===== src/rtl/zmem_ctrl.sv =====
// Z80 memory-cycle controller: selects the pager window addressed by za[15:14], routes the
// cycle to the ROM or to the DRAM arbiter, and serves repeat reads from a one-word cache.
module zmem_ctrl #(
  parameter int unsigned ROM_PAGE_BITS = 5
) (
  input  logic                        fclk,
  input  logic                        rst,
  input  logic                        zpos,
  input  logic                        zneg,
  input  logic [15:0]                 za,
  input  logic [7:0]                  zd,
  input  logic                        mreq_n,
  input  logic                        rd_n,
  input  logic                        wr_n,
  input  logic                        rfsh_n,
  input  logic [31:0]                 pages,
  input  logic [3:0]                  romnram,
  output logic                        rom_cs_n,
  output logic [14+ROM_PAGE_BITS-1:0] rom_addr,
  output logic                        dram_req,
  output logic                        dram_rnw,
  output logic [20:0]                 dram_addr,
  output logic [1:0]                  dram_bsel,
  output logic [7:0]                  dram_wrdata,
  input  logic                        dram_stb,
  input  logic [15:0]                 dram_rddata,
  output logic [7:0]                  zd_out,
  output logic                        zd_ena,
  output logic                        zwait
);

  localparam int unsigned RA_W   = 14 + ROM_PAGE_BITS;
  localparam int unsigned DA_W   = 21;
  localparam int unsigned WORD_W = 16;
  localparam int unsigned BYTE_W = 8;

  typedef enum logic [2:0] {
    S_IDLE,
    S_ROM,
    S_RD_REQ,
    S_WR_REQ,
    S_HOLD,
    S_DRAIN
  } state_t;

  state_t              state_q, state_d;
  logic                served_q, served_d;
  logic                za0_q, za0_d;

  logic                rom_cs_n_d;
  logic [RA_W-1:0]     rom_addr_d;
  logic                dram_req_d;
  logic                dram_rnw_d;
  logic [DA_W-1:0]     dram_addr_d;
  logic [1:0]          dram_bsel_d;
  logic [BYTE_W-1:0]   dram_wrdata_d;
  logic [BYTE_W-1:0]   zd_out_d;
  logic                zd_ena_d;

  logic                cache_valid_q, cache_valid_d;
  logic [DA_W-1:0]     cache_tag_q, cache_tag_d;
  logic [WORD_W-1:0]   cache_data_q, cache_data_d;

  logic [1:0]          win;
  logic [BYTE_W-1:0]   win_page;
  logic                win_rom;
  logic [DA_W-1:0]     word_addr;
  logic                is_rd;
  logic                trig;
  logic                cache_hit;
  logic                wr_merge;
  logic [WORD_W-1:0]   merged_word;
  logic                unused_inputs;

  // Window decode for the cycle currently on the bus
  assign win       = za[15:14];
  assign win_page  = pages[{win, 3'b000} +: BYTE_W];
  assign win_rom   = romnram[win];
  assign word_addr = {win_page, za[13:1]};
  assign is_rd     = ~rd_n;

  assign trig = zneg & ~mreq_n & rfsh_n & (~rd_n | ~wr_n) & ~served_q;

  assign cache_hit = cache_valid_q && (cache_tag_q == word_addr);

  // A completed write keeps the cached word coherent when it targets the same word
  assign wr_merge    = ~dram_rnw && cache_valid_q && (cache_tag_q == dram_addr);
  assign merged_word = za0_q ? {dram_wrdata, cache_data_q[7:0]}
                             : {cache_data_q[15:8], dram_wrdata};

  assign zwait = (state_q == S_RD_REQ) || (state_q == S_WR_REQ);

  // The Z80 clock phase strobe and the unused high page bits carry no meaning here
  assign unused_inputs = ^{zpos, win_page[BYTE_W-1:ROM_PAGE_BITS]};

  always_comb begin
    state_d       = state_q;
    served_d      = mreq_n ? 1'b0 : served_q;
    za0_d         = za0_q;
    rom_cs_n_d    = rom_cs_n;
    rom_addr_d    = rom_addr;
    dram_req_d    = dram_req;
    dram_rnw_d    = dram_rnw;
    dram_addr_d   = dram_addr;
    dram_bsel_d   = dram_bsel;
    dram_wrdata_d = dram_wrdata;
    zd_out_d      = zd_out;
    zd_ena_d      = zd_ena;
    cache_valid_d = cache_valid_q;
    cache_tag_d   = cache_tag_q;
    cache_data_d  = cache_data_q;

    unique case (state_q)
      S_IDLE: begin
        if (trig) begin
          served_d = 1'b1;
          if (win_rom) begin
            rom_cs_n_d = 1'b0;
            rom_addr_d = {win_page[ROM_PAGE_BITS-1:0], za[13:0]};
            state_d    = S_ROM;
          end else if (is_rd && cache_hit) begin
            zd_out_d = za[0] ? cache_data_q[15:8] : cache_data_q[7:0];
            zd_ena_d = 1'b1;
            state_d  = S_HOLD;
          end else begin
            dram_req_d  = 1'b1;
            dram_rnw_d  = is_rd;
            dram_addr_d = word_addr;
            za0_d       = za[0];
            if (is_rd) begin
              dram_bsel_d = 2'b11;
              state_d     = S_RD_REQ;
            end else begin
              dram_bsel_d   = za[0] ? 2'b10 : 2'b01;
              dram_wrdata_d = zd;
              state_d       = S_WR_REQ;
            end
          end
        end
      end

      S_ROM: begin
        if (mreq_n) begin
          rom_cs_n_d = 1'b1;
          state_d    = S_IDLE;
        end
      end

      // Strobe wins over a simultaneous mreq_n release
      S_RD_REQ: begin
        if (dram_stb) begin
          cache_valid_d = 1'b1;
          cache_tag_d   = dram_addr;
          cache_data_d  = dram_rddata;
          zd_out_d      = za0_q ? dram_rddata[15:8] : dram_rddata[7:0];
          zd_ena_d      = 1'b1;
          dram_req_d    = 1'b0;
          state_d       = S_HOLD;
        end else if (mreq_n) begin
          state_d = S_DRAIN;
        end
      end

      S_WR_REQ: begin
        if (dram_stb) begin
          dram_req_d = 1'b0;
          state_d    = S_HOLD;
          if (wr_merge) begin
            cache_data_d = merged_word;
          end
        end else if (mreq_n) begin
          state_d = S_DRAIN;
        end
      end

      S_HOLD: begin
        if (mreq_n) begin
          zd_ena_d = 1'b0;
          state_d  = S_IDLE;
        end
      end

      // Aborted access: let the arbiter finish, drop read data, still merge writes
      S_DRAIN: begin
        if (dram_stb) begin
          dram_req_d = 1'b0;
          state_d    = S_IDLE;
          if (wr_merge) begin
            cache_data_d = merged_word;
          end
        end
      end

      default: begin
        state_d = S_IDLE;
      end
    endcase
  end

  always_ff @(posedge fclk or posedge rst) begin
    if (rst) begin
      state_q       <= S_IDLE;
      served_q      <= 1'b0;
      za0_q         <= 1'b0;
      rom_cs_n      <= 1'b1;
      rom_addr      <= '0;
      dram_req      <= 1'b0;
      dram_rnw      <= 1'b1;
      dram_addr     <= '0;
      dram_bsel     <= 2'b11;
      dram_wrdata   <= '0;
      zd_out        <= '0;
      zd_ena        <= 1'b0;
      cache_valid_q <= 1'b0;
      cache_tag_q   <= '0;
      cache_data_q  <= '0;
    end else begin
      state_q       <= state_d;
      served_q      <= served_d;
      za0_q         <= za0_d;
      rom_cs_n      <= rom_cs_n_d;
      rom_addr      <= rom_addr_d;
      dram_req      <= dram_req_d;
      dram_rnw      <= dram_rnw_d;
      dram_addr     <= dram_addr_d;
      dram_bsel     <= dram_bsel_d;
      dram_wrdata   <= dram_wrdata_d;
      zd_out        <= zd_out_d;
      zd_ena        <= zd_ena_d;
      cache_valid_q <= cache_valid_d;
      cache_tag_q   <= cache_tag_d;
      cache_data_q  <= cache_data_d;
    end
  end

endmodule


===== config.mk =====
export PLATFORM = ihp-sg13g2
export DESIGN_NAME = zmem_ctrl
export DESIGN_NICKNAME = d
export VERILOG_FILES = /design/src/rtl/zmem_ctrl.sv
export SDC_FILE = /design/constraint.sdc
export NUM_CORES = 1
export LEC_CHECK = 0
export BUFFER_PORTS_ARGS = -buffer_cell sg13g2_buf_2
export CAP_MARGIN = 0
export CORE_MARGIN = 20
export CORE_UTILIZATION = 29
export DETAILED_ROUTE_END_ITERATION = 6
export HOLD_SLACK_MARGIN = 0.12
export PLACE_DENSITY_LB_ADDON = 0.05
export SLEW_MARGIN = 20
export SYNTH_ARGS = -nofsm -noshare
export SYNTH_HDL_FRONTEND = slang
export SYNTH_SLANG_ARGS = --single-unit

===== constraint.sdc =====
create_clock -name fclk -period 4.6 [get_ports fclk]
set_clock_uncertainty 0.1 [all_clocks]
set_input_delay 0.23 -clock fclk [delete_from_list [all_inputs] [get_ports fclk]]
set_output_delay 0.23 -clock fclk [all_outputs]
set_load 0.02 [all_outputs]

# [Yosys cells after proc, flatten, opt, wreduce, memory -nomap -nowiden]
# Index checks and enable logic that the tools add are counted.
[op_classes] n_eq_ne=23 muxes=43 n_reduce_logical=26 shifts=1 n_bitwise=12 magnitude_cmp=1
[op_table] cell="16-bit 2-to-1 mux" n=4
[op_table] cell="8-bit 2-to-1 mux" n=6
[op_table] cell="21-bit == test" n=2
[op_table] cell="16-bit one-hot mux with 2 select lines" n=1
[op_table] cell="32-bit by 6-bit variable part select with 8-bit output" n=1
[op_table] cell="5-bit AND reduction" n=5
[op_table] cell="3-bit 2-to-1 mux" n=7
[op_table] cell="2-bit != test, second input constant" n=10
[op_table] cell="1-bit 2-to-1 mux" n=17
[op_table] cell="8-bit one-hot mux with 2 select lines" n=1
[op_table] cell="3-bit one-hot mux with 4 select lines" n=1
[op_table] cell="4-bit AND reduction" n=3
[op_table] cell="2-bit by 1-bit != test with 1-bit output, second input constant" n=5
[op_table] cell="2-bit nonzero test" n=4
[op_table] cell="1-bit inverter" n=7
[op_table] cell="3-bit by 2-bit == test with 1-bit output, second input constant" n=2
[op_table] cell="3-bit == test, second input constant" n=2
[op_table] cell="6-bit AND reduction" n=1
[op_table] cell="2-bit OR reduction" n=3
[op_table] cell="1-bit AND" n=4
[op_table] cell="1-bit logical AND" n=4
[op_table] cell="2-bit 2-to-1 mux" n=2
[op_table] cell="1-bit one-hot mux with 2 select lines" n=2
[op_table] cell="3-bit by 1-bit == test with 1-bit output, second input constant" n=1
[op_table] cell="other kinds (11)" n=11
[word_totals] input_bits=85 output_inout_bits=63 wordCells=122 regBits=105

# [Longest topological paths before layout]
# Gate-level depths: netlist (run 1).
[depth] ltp_word=8 depth_mapped=9 mapped_depth_nobuf=6

# [Worst setup path after synthesis (run 1)]
# Ideal clock, no wire load.
[synth_timing] path_kind="input to register" start="in za[14]" end="reg dram_addr[17]" slack_ns=3.010 n_path_buf=3 arrival_ns=1.372 setup_time_ns=0.118 required_time_ns=4.382 stages=9 cell_sequence="buf_16 -> mux4_1 -> xnor2_1 -> and4_1 -> nand4_1 -> and2_1 -> buf_8 -> buf_16 -> mux2_1"
[synth_between] elab_chain_cells=6 word_cells_on_any_way=9 cone_classes="eq/ne (1); shift (1); mux (2); bitwise (2); reduce/logical (3)"
[synth_lines] item="from (decl)" line="10" text="input logic [15:0] za,"
[synth_lines] item="32-bit by 6-bit variable part select with 8-bit output" line="77" text="assign win_page = pages[{win, 3'b000} +: BYTE_W];"
[synth_lines] item="21-bit == test" line="84" text="assign cache_hit = cache_valid_q && (cache_tag_q == word_addr);"
[synth_lines] item="1-bit logical AND" line="84"
[synth_lines] item="1-bit logical AND" line="121" text="end else if (is_rd && cache_hit) begin"
[synth_lines] item="1-bit inverter (no line)"
[synth_lines] item="4-bit AND reduction (no line)"
[synth_lines] item="to (signal assigned)" line="225" text="dram_addr <= dram_addr_d;"
[synth_lines] item="to (decl)" line="22" text="output logic [20:0] dram_addr,"
# Parallel ways exist; a longest one is shown, timed or not. The select of a mux whose other input is x is not followed.
# A chain may end at the register's enable or synchronous reset.

# [Worst setup path after layout (run 1)]
[layout_timing] start="in za[14]" end="reg dram_addr[4]"
[layout_between] elab_chain_cells=6 word_cells_on_any_way=9 cone_classes="eq/ne (1); shift (1); mux (2); bitwise (2); reduce/logical (3)"
[layout_lines] item="32-bit by 6-bit variable part select with 8-bit output" line="77"
[layout_lines] item="21-bit == test" line="84"
[layout_lines] item="1-bit logical AND" line="84"
[layout_lines] item="1-bit logical AND" line="121"
[layout_lines] item="1-bit inverter (no line)"
[layout_lines] item="4-bit AND reduction (no line) (*)"
# Mark *: on every way between the ends. The rest lies on a longest branch, timed or not. The select of a mux whose other input is x is not followed.

==> results of run 1 <==
[metrics by stage]
step	instance area (µm²)	hold WS, ns	cells	worst slack (ns)	power, mW
6_report	12530	0.1388	679	2.321	3.613
3_5_place_dp	11120	0.1850	617	1.964	2.826
5_1_grt	12530	0.1379	679	2.180	3.800
2_1_floorplan	9850	0.1701	457	2.257	2.456
3_3_place_gp	11120	0.1833	617	1.961	2.820
4_1_cts	12530	0.1278	679	2.292	3.663
[worst min-delay path by stage]
stage | start | endpoint | slack, ns | cells after the start
3_3_place_gp | cache_valid_q | cache_valid_q | 0.18 | 1
6_report | dram_rddata[8] | cache_data_q[8] | 0.14 | 4
2_1_floorplan | cache_valid_q | cache_valid_q | 0.17 | 1
4_1_cts | dram_rddata[8] | cache_data_q[8] | 0.13 | 4
3_5_place_dp | rom_cs_n | rom_cs_n | 0.18 | 2
5_1_grt | dram_rddata[8] | cache_data_q[8] | 0.14 | 4
[per-layer routing]
metal | vias up | wire length [µm] | track usage, %
Metal5 | - | 0 | 0
Metal2 | 1856 | 12580 | 15.28
Metal4 | 0 | 100 | 0
Metal1 | 2143 | - | -
Metal3 | 34 | 10120 | 9.997
[registers in the layout, indices dropped and copies added, names as in the netlist]
signal,cells
cache_data_q,16
cache_tag_q,21
cache_valid_q,1
dram_addr,21
dram_bsel,2
dram_req,1
dram_rnw,1
dram_wrdata,8
rom_addr,19
rom_cs_n,1
served_q,1
state_q,3
za0_q,1
zd_ena,1
zd_out,8
[where the power goes]
group	switching [mW]	internal [mW]	total, mW
combinational	0.437	0.476	0.913
clock	0.275	0.526	0.802
sequential	0.185	1.71	1.90
total	0.897	2.71	3.61
[layout make-up]
class | instances | area (µm²) | area share (%)
repair buffers | 225 | 2243 | 17.90
multi-input cells | 315 | 4302 | 34.33
clock inverters | 7 | 38.10 | 0.3041
clock buffers | 17 | 749.3 | 5.980
inverters | 10 | 54.43 | 0.4344
flip-flops and latches | 105 | 5144 | 41.05
[kinds of logic (layout without fill, tap and decap cells)]
group,count (synthesis),after routing,synth area share (%)
muxes,112,112,22.60
xor gates and xnor gates,42,42,6.189
AOI/OAI and AO/OA,53,53,5.267
and+or+nand+nor,108,108,9.615
buffers and inverters,37,259,4.108
DFF,105,105,52.22
[repair_timing]
item | CTS | global route
resized for setup | 0 | 0
hold endpoints to repair | 53 | 0
setup buffers | 0 | 0
hold buffers | 38 | 0
[worst register-to-register path, stage by stage (launching register included)]
cell             delay (ns)
sg13g2_dfrbpq_1        0.23
sg13g2_nor2b_1         0.26
sg13g2_nor2b_1         0.33
sg13g2_and2_1          0.24
sg13g2_buf_1           0.22
sg13g2_buf_1           0.25
sg13g2_buf_1           0.25
sg13g2_mux2_1          0.21
[cell usage in the layout, fill, tap and decap left out, drive strengths merged]
cell type and instances:
nand4 11, nor2b 14, and3 2, nand3 2, nor3 3, mux2 103, o21ai 30, dlygate4sd3 38
xor2 15, or2 1, mux4 9, a221oi 3, nand2 48, and4 3, inv 17, a22oi 4
nor4 6, and2 3, buf 204, nand2b 4, a21o 4, a21oi 12, nor2 9, dfrbpq 105
or4 1, xnor2 27, nand3b 1
==> results.md, run 1 <==
Status:
- The run finished, with violations left.
- The final reports fail on max-fanout violations.

Worst setup path:
- The family with the most delay on the worst path is buffers and inverters.
- The start of the worst register-to-register path is state_q[1].
- In this design, the stage delay of the slowest critical-path cell is 0.36 ns.
- Data on the critical path arrives at its endpoint at 2.36 ns.
- STA puts the critical path data required time at 4.68 ns.
- The slowest cell on the critical path is sg13g2_mux4_1.
- STA classifies the critical path endpoint as a flip-flop.
- The end of the worst register-to-register path is cache_tag_q[1].
- Walking the worst path, the cells encountered are buf_2 > buf_1 > mux4_1 > xnor2_1 > and4_1 > nand4_1 > and2_1 > buf_1 > buf_1 > mux2_2.
- The most critical setup path has its startpoint at za[14].
- The critical path crosses 10 cells after its start point.
- The highest fanout seen on the critical path is 8.
- The number of cells on the worst reg-to-reg path is 7.
- The register-to-register setup slack is 2.40 ns.
- The critical path buffer and inverter count is 4.
- The termination of the worst setup path is dram_addr[4].
- The critical path is of the primary input to flip-flop type.
- The cell type with the highest occurrence count on the critical path is sg13g2_buf_1.
- The worst setup path is launched from a primary input.

Clock tree:
- The clock tree from TritonCTS is done.
- The source-to-sink clock delay at the later pin of the worst-skew pair is 0.31 ns.
- The number of buffers added by the clock tree synthesis step is 17.
- The H-tree was split into 4 levels.
- After clock tree synthesis, the clock-pin slew on the worst setup and hold paths is 0.03 ns.
- Counting along the longest clock path gives a buffer depth of 2.
- The count of clock tree sinks is 105.
- Clock tree synthesis selected as its root buffer the cell sg13g2_buf_8.

Place:
- The number of port buffers is 146.
- The total half-perimeter wirelength after legalization and detailed placement is 18.24 mm.
- Routability-driven placement finished with a final weighted congestion of 0.5443.

Synth:
- The mapped netlist covers 9850 µm².
- The proportion of synthesized chip area in sequential cells is 52.22%.
- In this run, distinct cell masters in the synthesized netlist total 32.
- sg13g2_dfrbpq_1 takes more of the synthesized area than any other cell.
- When the netlist entered floorplanning its net count stood at 542.
- The flop and latch count out of synthesis is 105.
- In the synthesized netlist, the cells that appear most often are sg13g2_dfrbpq_1 (105), sg13g2_mux2_1 (95), sg13g2_nand2_1 (48).
- Synthesis handed over a netlist of 457 instances.
- The share of the synthesized area in the top cell type is 52.22%.
- The average instance area after synthesis is 21.55 µm².
- After synthesis, the cell types taking the most area are sg13g2_dfrbpq_1 (52%), sg13g2_mux2_1 (17%), sg13g2_xnor2_1 (4.0%).
- For this run, the leading register cell type out of synthesis is sg13g2_dfrbpq_1.
- The number of warning messages in the yosys log is 1.
- The library cell with the highest instance count after synthesis is sg13g2_dfrbpq_1.

Floorplan:
- The die outline area is 50310 µm².
- The die span in x is 224.3 µm.
- 148 I/O pins were placed.
- The initialized floorplan defines 48 standard-cell rows.
- For this floorplan the total number of well-tap instances is 0.
- The floorplan die height is 224.3 µm.
- The starting density of the core is 29.53%.
- The placeable core area is 33360 µm².

Finish:
- Relative to the synthesized area, the layout overhead comes to 27.21%.
- The net total in the final layout is 759.
- The number of diodes is 0.
- The fraction of layout cells with a size suffix above 1 is 25.33%.
- The count of filler cells inserted in the layout is 2066.
- Once layout is complete, the utilization of the core stands at 37.57%.

Global route:
- The first global-routing pass estimated 34.60 mm of wire.
- The number of antenna violations at the first check in global routing came to 0.
- The number of global-route vias before repair is 4614.
- The total global routing track utilization is 6.182%.
- The pin count of the biggest net entering global routing is 17.
- For this run the aggregate overflow at the end of global routing stands at 0.

STA:
- The routed design could run at a clock period as short as 2.279 ns.
- The final clock period utilization by the worst path is 49.54%.
- The remaining max-slew budget at the tightest pin is 70.73%.
- At the pin with the least slew margin, the transition time is 0.7338 ns.
- Setup repair after global routing left no endpoint under its margin.
- The max-fanout violation count was 1.
- For this run, the top clock speed supported by timing is 438.8 MHz.
- The number of pins exceeding their max-slew limit in the final report is 0.
- The final number of setup-violating endpoints is 0.
- The setup TNS is 0 ns.
- The final hold violation count is 0.

Routing:
- The pre-antenna-repair detailed-routing pass consisted of 4 iterations.
- In this run the remaining antenna-violating nets after routing total 0.
- Summing over every cut layer, the via total after detailed routing is 4033.
- For this block, the initial DRC count from the detailed router was 146.
- Using the TritonRoute via totals, the vias-per-cell ratio works out to 5.940.
- The routed length per instance is 33.58 µm.
- The total wirelength of the detailed-routed design is 22.80 mm.
- For this run, design rule violations remaining after detail routing come to 0.

Power and ir drop:
- IR analysis of the VDD net gives a maximum drop of 3.827 mV.
- The power density over the cells is 288.3 nW/µm².
- The standby leakage power is 1388 nW.

Run:
- The tool flagged a number of max-cap violations equal to 0.

Worst hold path:
- In this run the worst hold path is classified as primary input to flip-flop.
Power figures use the tool's default switching activity.
==> run 2, diff against run 1 <==
--- a/config.mk
+++ b/config.mk
@@ -5,6 +5,7 @@
 export SDC_FILE = /design/constraint.sdc
 export NUM_CORES = 1
 export LEC_CHECK = 0
+export ABC_AREA = 1
 export BUFFER_PORTS_ARGS = -buffer_cell sg13g2_buf_2
 export CAP_MARGIN = 0
 export CORE_MARGIN = 20
==> constraint.sdc (replaced) <==
create_clock -name fclk -period 2.2 [get_ports fclk]
set_clock_uncertainty 0.1 [all_clocks]
set_input_delay 0.11 -clock fclk [delete_from_list [all_inputs] [get_ports fclk]]
set_output_delay 0.11 -clock fclk [all_outputs]
set_load 0.02 [all_outputs]
==> run 2 against run 1 <==
Net effect:
- the flow still finishes with violations (max-fanout violations)
- global-route usage is 0.54 points higher
- combinational power grew to 2.6 times the previous value
- design area is 9.8% higher
- largest cell class unchanged
- highest routed layer unchanged
==> results.md, run 2 <==
Global route:
- The pin count of the biggest net entering global routing is 17.
- The total global routing track utilization is 6.724%.
- The overall overflow remaining after global route is 0.
- The first global-routing pass estimated 41.11 mm of wire.
- The number of antenna violations at the first check in global routing is 0.
- The number of global-route vias before repair came to 6000.

Routing:
- Dividing the detail-routed via count by the number of cells gives 5.611.
- Summed over all layers, the routed wires come to 27.05 mm.
- The final route contains 5521 vias.
- The first TritonRoute pass finished after 4 iterations.
- Once detail routing completed, the nets flagged for antenna violations numbered 0.
- The remaining routing DRC violations is 0.
- The DRC marker count from the first detailed-route iteration is 250.
- Dividing the detail-routed wire length by the instance count gives 27.49 µm.

Synth:
- After synthesis the netlist holds a flip-flop and latch count of 105.
- Yosys attributes the largest share of cell area to sg13g2_dfrbpq_1 (48%), sg13g2_o21ai_1 (11%), sg13g2_nand2_1 (11%).
- Of the post-synthesis cell area, the dominant cell type holds 48.26%.
- The number of nets in the synthesized netlist is 804.
- The library cell with the highest instance count after synthesis is sg13g2_nand2_1.
- Summed over all instances, the cell type with the most area after synthesis is sg13g2_dfrbpq_1.
- Ranked by instance count, the synthesized netlist is headed by sg13g2_nand2_1 (161), sg13g2_o21ai_1 (133), sg13g2_dfrbpq_1 (105).
- Synthesis handed over a netlist of 719 instances.
- Summing the sequential cell areas from Yosys gives 48.26% of the chip area.
- Among all flip-flop cells after synthesis, the most frequent one is sg13g2_dfrbpq_1.
- The mapped netlist covers 10660 µm².
- The number of library cell types mapped by synthesis is 31.
- The average instance area after synthesis is 14.83 µm².
- For this run, the number of Yosys warnings is 1.

Clock tree:
- The H-tree was split into 4 levels.
- For this design, the sink count on the clock tree is 105.
- The number of buffers added by the clock tree synthesis step is 17.
- TritonCTS built the clock tree.
- The source-to-sink clock delay at the later pin of the worst-skew pair is 0.30 ns.
- No sink is reached through more buffers than the 2 on the longest clock path.
- The buffer cell driving the clock tree root is sg13g2_buf_8.
- The CTS clock-pin slew for the worst setup and hold paths is 0.03 ns.

Power and ir drop:
- Registers are responsible for 50.5% of the overall power.
- The clock network is responsible for 20.6% of the overall power.
- VDD sags by at most 12.71 mV.
- The power share of the combinational group is 28.9%.
- The switching part of the total power is 29.15%.
- In this run the static leakage power is 1482 nW.
- The design internal power is 5.824 mW.
- The power density over the cells is 597.9 nW/µm².
- The power dissipated by switching net loads is 2.397 mW.

STA:
- For the finished layout, the period the worst path requires is 1.975 ns.
- The max-fanout violation count came to 1.
- Static timing analysis puts the maximum clock frequency at 506.4 MHz.
- The final number of setup-violating endpoints is 0.
- Summed over all failing endpoints, the final setup total negative slack is 0 ns.
- Setup repair after global routing left no endpoint under its margin.
- Measured against its own limit, the worst slew margin works out to 85.61%.
- The number of pins exceeding their max-slew limit in the final report came to 0.
- For the pin with the worst max-slew slack, the measured transition is 0.3608 ns.
- The worst path uses 89.76% of the clock period.
- The final hold violation count is 0.

Worst hold path:
- In this run the most critical hold path is launched from pages[20].
- For hold timing, the worst endpoint is rom_addr[18].
- The hold-critical path depth is 6.
- The worst hold path belongs to the class primary input to flip-flop.

Finish:
- 0 antenna diodes ended up in the layout.
- Fill cells in the final layout number 2364.
- The most common cell after layout, fill and taps aside is sg13g2_nand2_1.
- Relative to the synthesized area, the layout overhead comes to 29.02%.
- The largest registers in the layout are cache_tag_q x21, dram_addr x21, rom_addr x19.
- In the layout the commonest cells are sg13g2_nand2_1 (160), sg13g2_buf_2 (152), sg13g2_o21ai_1 (133).
- Of the cells placed in the final design, the portion with a size suffix greater than 1 is 21.44%.
- After routing the design area is 13750 µm².
- In the final design database the tool counted 1064 nets.

Worst setup path:
- The required time at the worst-slack endpoint is 2.28 ns.
- The critical path class is primary input to flip-flop.
- The worst setup path is captured at a flip-flop.
- In this run the critical register-to-register path is captured at dram_bsel[1].
- The number of cells on the worst reg-to-reg path is 14.
- The arrival time reported for the critical path endpoint is 2.06 ns.
- The highest fanout seen on the critical path is 6.
- The worst setup path is launched from a primary input.
- The worst register-to-register path begins at cache_valid_q.
- The register-to-register setup slack is 0.37 ns.

Place:
- Routability-driven placement finished with a final weighted congestion of 0.5647.
- The total half-perimeter wirelength after legalization and detailed placement is 21.80 mm.
- The placed instances occupy a cell area of 11960 µm².
- The number of port buffers is 146.

Floorplan:
- The starting density of the core is 29.45%.
- In this run the count of I/O pins placed on the die edge is 148.
- The floorplan die height is 231.7 µm.
- The floorplan step defined a die boundary enclosing 53690 µm².
- The die span in x is 231.7 µm.
- The design received a total of 0 well taps at floorplan.
- The placeable core area is 36200 µm².
- After floorplanning, the core was divided into 50 placement rows.

Status:
- The flow ran to the end, but the final reports show violations.
- The checks that failed: max-fanout violations.

Run:
- The reported max-cap violation count is 0.
run 2: timing repair:
item / in CTS / in global routing
hold buffers: 59 / 0
endpoints found under the setup margin: 0 / 2
setup buffers: 0 / 5
endpoints found under the hold margin: 77 / 0
resized for setup: 0 / 2
run 2: logic make-up after synthesis:
logic type             synth area share, %
AND/OR/NAND/NOR                      23.18
flip-flops                           48.26
buffers and inverters                9.788
multiplexers                        0.8511
AO/OA/AOI/OAI                        16.15
XOR/XNOR                             1.770
run 2: per-layer routing:
layer / wire length (µm) / global-route usage, %
Metal2: 12460 / 14.13
Metal3: 14440 / 12.83
Metal4: 157 / 0
Metal5: 0 / 0
run 2: power by group through the flow:
stage / registers (mW) / logic, mW / clock network [mW]
2_1_floorplan: 4.30 / 1.29 / 0
3_3_place_gp: 4.18 / 2.32 / 0
3_5_place_dp: 4.19 / 2.32 / 0
4_1_cts: 4.17 / 2.42 / 1.73
5_1_grt: 4.25 / 2.67 / 1.80
6_report: 4.15 / 2.38 / 1.70
run 2: metrics by stage:
step | setup slack [ns] | hold WS (ns) | std cells | utilization, % | power [mW]
after global placement | 0.2493 | 0.1776 | 896 | 33.04 | 6.500
after CTS | 0.06331 | 0.1282 | 979 | 37.88 | 8.322
after global routing | 0.07117 | 0.1434 | 984 | 38.00 | 8.716
after detailed placement | 0.2228 | 0.1796 | 896 | 33.04 | 6.511
final | 0.2253 | 0.1322 | 984 | 38.00 | 8.223
after floorplan | 0.7732 | 0.09119 | 719 | - | 5.592
run 2: worst max-delay path, stage by stage:
cell,delay [ns]
sg13g2_dlygate4sd3_1,0.35
sg13g2_buf_2,0.11
sg13g2_inv_4,0.04
sg13g2_buf_1,0.12
sg13g2_a21oi_1,0.08
sg13g2_a22oi_1,0.23
sg13g2_nor2_1,0.20
sg13g2_nand3_1,0.28
sg13g2_o21ai_1,0.13
sg13g2_dlygate4sd3_1,0.39
run 2: cell type report:
type                    count  area, µm²  share of cell area (%)
flip-flops and latches    105       5144                   37.40
clock buffers              17      749.3                   5.449
multi-input cells         497       4476                   32.55
repair buffers            283       2912                   21.17
clock inverters             7      38.10                  0.2770
inverters                  75      433.6                   3.153
run 2: worst max path at each step:
| stage | slack [ns] | start | to |
|---|---|---|---|
| 5_1_grt | 0.07 | za[15] | dram_bsel[1] |
| 6_report | 0.23 | za[15] | dram_bsel[1] |
| 3_3_place_gp | 0.25 | za[14] | dram_addr[11] |
| 2_1_floorplan | 0.77 | state_q[1] | zd_out[0] |
| 3_5_place_dp | 0.22 | za[14] | dram_addr[7] |
| 4_1_cts | 0.06 | rd_n | dram_bsel[1] |
==> run 3, diff against run 2 <==
--- a/config.mk
+++ b/config.mk
@@ -5,11 +5,11 @@
 export SDC_FILE = /design/constraint.sdc
 export NUM_CORES = 1
 export LEC_CHECK = 0
-export ABC_AREA = 1
 export BUFFER_PORTS_ARGS = -buffer_cell sg13g2_buf_2
-export CAP_MARGIN = 0
+export CAP_MARGIN = 20
 export CORE_MARGIN = 20
 export CORE_UTILIZATION = 29
+export CTS_CLUSTER_DIAMETER = 60
 export DETAILED_ROUTE_END_ITERATION = 6
 export HOLD_SLACK_MARGIN = 0.12
 export PLACE_DENSITY_LB_ADDON = 0.05
==> run 3 against run 2 <==
Net effect:
- combinational power shrank 18%
- register-to-register slack worse by 0.03 ns
- the flow still finishes with violations (max-fanout violations)
- core utilization grew 0.72 points
- sequential power shrank 5%
- cell count fell by 28%
- die area down 6.3%
- first-iteration DRC count down 60%
==> results.md, run 3 (synthesized netlist as in run 1, its figures left out) <==
Routing:
- The via count is 4133.
- The first detailed-routing pass took 4 iterations.
- The post-route antenna net violation count is 0.
- Wires add up to 23.39 mm.
- The DRC marker count from the first detailed-route iteration is 99.
- The remaining routing DRC violations is 0.
- Using the TritonRoute via totals, the vias-per-cell ratio works out to 5.846.
- After detailed routing, the average wire length per cell comes to 33.08 µm.

STA:
- The number of pins exceeding their max-slew limit in the final report was 0.
- The final hold violation count is 0.
- The max-fanout violation count was 1.
- The setup TNS is 0 ns.
- The slew of the pin with the lowest slew margin is 0.3807 ns.
- The maximum clock rate is 531.4 MHz.
- Setup repair after global routing left no endpoint under its margin.
- Measured against its own limit, the worst slew margin works out to 84.82%.
- The minimum period implied by the final worst setup slack is 1.882 ns.
- After layout, the worst path uses 85.54% of the clock period.
- Setup violations remaining at the end of the flow were counted as 0.

Floorplan:
- The floorplan step defined a die boundary enclosing 50310 µm².
- Measured along the y axis, the die boundary spans 224.3 µm.
- The inserted tap cell count is 0.
- The placeable core area is 33360 µm².
- Row generation in the floorplan step produced 48 rows.
- The starting density of the core is 29.53%.
- The die span in x is 224.3 µm.
- The top-level port count is 148.

Finish:
- Summing all multi-input logic gate instances after layout gives 4302 µm².
- The largest registers in the layout are cache_tag_q x21, dram_addr x21, rom_addr x19.
- Cells fill 38.72% of the core in the end.
- The net count of the finished layout is 787.
- The library cell used most frequently in the layout, excluding fill and tap cells, is sg13g2_buf_2.
- The top cell types in the final layout, fill and taps aside, are sg13g2_buf_2 (150), sg13g2_dfrbpq_1 (105), sg13g2_mux2_1 (95).
- The number of diodes is 0.
- In the final layout, the share of cells above drive strength 1 is 25.04%.
- Relative to the synthesized area, the layout overhead comes to 31.11%.
- The filler cells instantiated in the layout total 2080.
- The sequential cell area is 5144 µm².
- The finished cells cover 12910 µm².

Worst setup path:
- STA puts the critical path data arrival time at 1.96 ns.
- The largest single stage delay on the critical path is 0.36 ns.
- The critical path in this run is classified as primary input to flip-flop.
- Traced cell by cell, the critical path runs through dlygate4sd3_1 > buf_2 > nor2b_1 > nand3_1 > or4_1 > nor2_1 > and2_1 > buf_1 > mux2_2.
- Data on the critical path is required at its endpoint by 2.28 ns.
- The slowest stage of the critical path is the sg13g2_dlygate4sd3_1 cell.
- The highest fanout seen on the critical path is 8.
- The critical path endpoint category is a flip-flop.
- STA classifies the critical path startpoint as a primary input.

Run:
- The tool flagged a number of max-cap violations equal to 0.

Status:
- The flow ran to the end, but the final reports show violations.
- The checks that failed: max-fanout violations.

Worst hold path:
- The type of the most critical hold path is primary input to flip-flop.

Clock tree:
- The clock passes through at most 2 buffers.
- The CTS clock-pin slew for the worst setup and hold paths is 0.03 ns.
- The number of buffers added by the clock tree synthesis step is 17.
- TritonCTS built the clock tree.
- The H-tree generated during clock tree synthesis spans 4 levels.
- The source-to-sink clock delay at the later pin of the worst-skew pair is 0.30 ns.
- CTS saw 105 sinks.
- Clock tree synthesis selected as its root buffer the cell sg13g2_buf_8.

Global route:
- The wire length of the first global-routing pass is 34.47 mm.
- The number of antenna violations at the first check in global routing is 0.
- The overall overflow remaining after global route is 0.
- The number of global-route vias before repair is 4648.
- The total global routing track utilization is 6.201%.
- The pin count of the biggest net entering global routing is 17.

Power and ir drop:
- IR analysis of the VDD net gives a maximum drop of 5.365 mV.
- The analysis attributes to cell leakage a power of 1363 nW.
- In this run the power density over the cells is 587.6 nW/µm².

Place:
- The congestion estimate from routability-driven global placement came to 0.5509.
- Port buffering added 146 buffers.
- The total half-perimeter wirelength after legalization and detailed placement is 18.66 mm.
- Summing all placed instances gives a cell area of 11200 µm².
==> run 3: cell count changes in the layout (fill, tap and decap cells not counted), sizes merged, moves of 10 or more <==
cell	delta
nand2b	-24
nand2	-141
buf	-28
nand3	-17
nor2	-24
o21ai	-103
xnor2	+16
a22oi	-11
nor2b	+10
a21o	-13
mux2	+98
inv	-65
xor2	+13
==> run 3: worst paths after layout <==
| kind | startpoint | to | slack, ns | cells past startpoint |
|---|---|---|---|---|
| worst max register to register | dram_addr[3] | cache_data_q[13] | 0.34 | 6 |
| worst min register to register | rom_cs_n | rom_cs_n | 0.19 | 2 |
| worst max-delay path | mreq_n | dram_addr[20] | 0.32 | 9 |
| max in group asynchronous | rst | cache_data_q[9] | 1.06 | 5 |
| min in group asynchronous | rst | dram_wrdata[4] | 0.36 | 3 |
| worst min-delay path | pages[2] | dram_addr[15] | 0.14 | 3 |
==> run 3: report_power, final <==
group | total, mW | switching (mW) | internal (mW)
Clock | 1.68 | 0.576 | 1.10
Sequential | 3.96 | 0.379 | 3.58
Combinational | 1.95 | 0.929 | 1.02
Total | 7.59 | 1.88 | 5.70
==> run 3: worst max-delay path, delay by kind of cell <==
kind          cells  cell delay (ns)
buf+inv           3             0.78
mux               1             0.24
simple gates      5             0.83
==> run 3: final cells by class <==
class / instances / area share, %
inverter: 10 / 0.4355
timing repair buffer: 253 / 20.33
clock buffer: 17 / 5.802
multi-input combinational: 315 / 33.31
sequential: 105 / 39.83
clock inverter: 7 / 0.2950
==> run 3: metal layers <==
metal / routed length (µm) / up-vias / track usage, %
Metal5: 0 / - / 0
Metal2: 12710 / 1888 / 14.88
Metal4: 138 / 0 / 0
Metal3: 10540 / 39 / 10.37
Metal1: - / 2206 / -
==> run 3: metrics by stage <==
step / total power, mW / std cells / hold WS (ns) / worst slack (ns)
6_report: 7.589 / 707 / 0.1367 / 0.3182
2_1_floorplan: 5.125 / 457 / 0.1126 / 0.6623
5_1_grt: 7.963 / 707 / 0.1304 / 0.1458
4_1_cts: 7.692 / 707 / 0.1243 / 0.2446
3_3_place_gp: 5.910 / 626 / 0.1888 / 0.2102
3_5_place_dp: 5.924 / 626 / 0.1890 / 0.1402
==> run 3: repair_timing <==
item                                   4_1_cts  5_1_grt
hold buffers                                57        0
setup buffers                                0        0
setup endpoints to repair                    0        0
resized for setup                            0        0
endpoints found under the hold margin       81        0
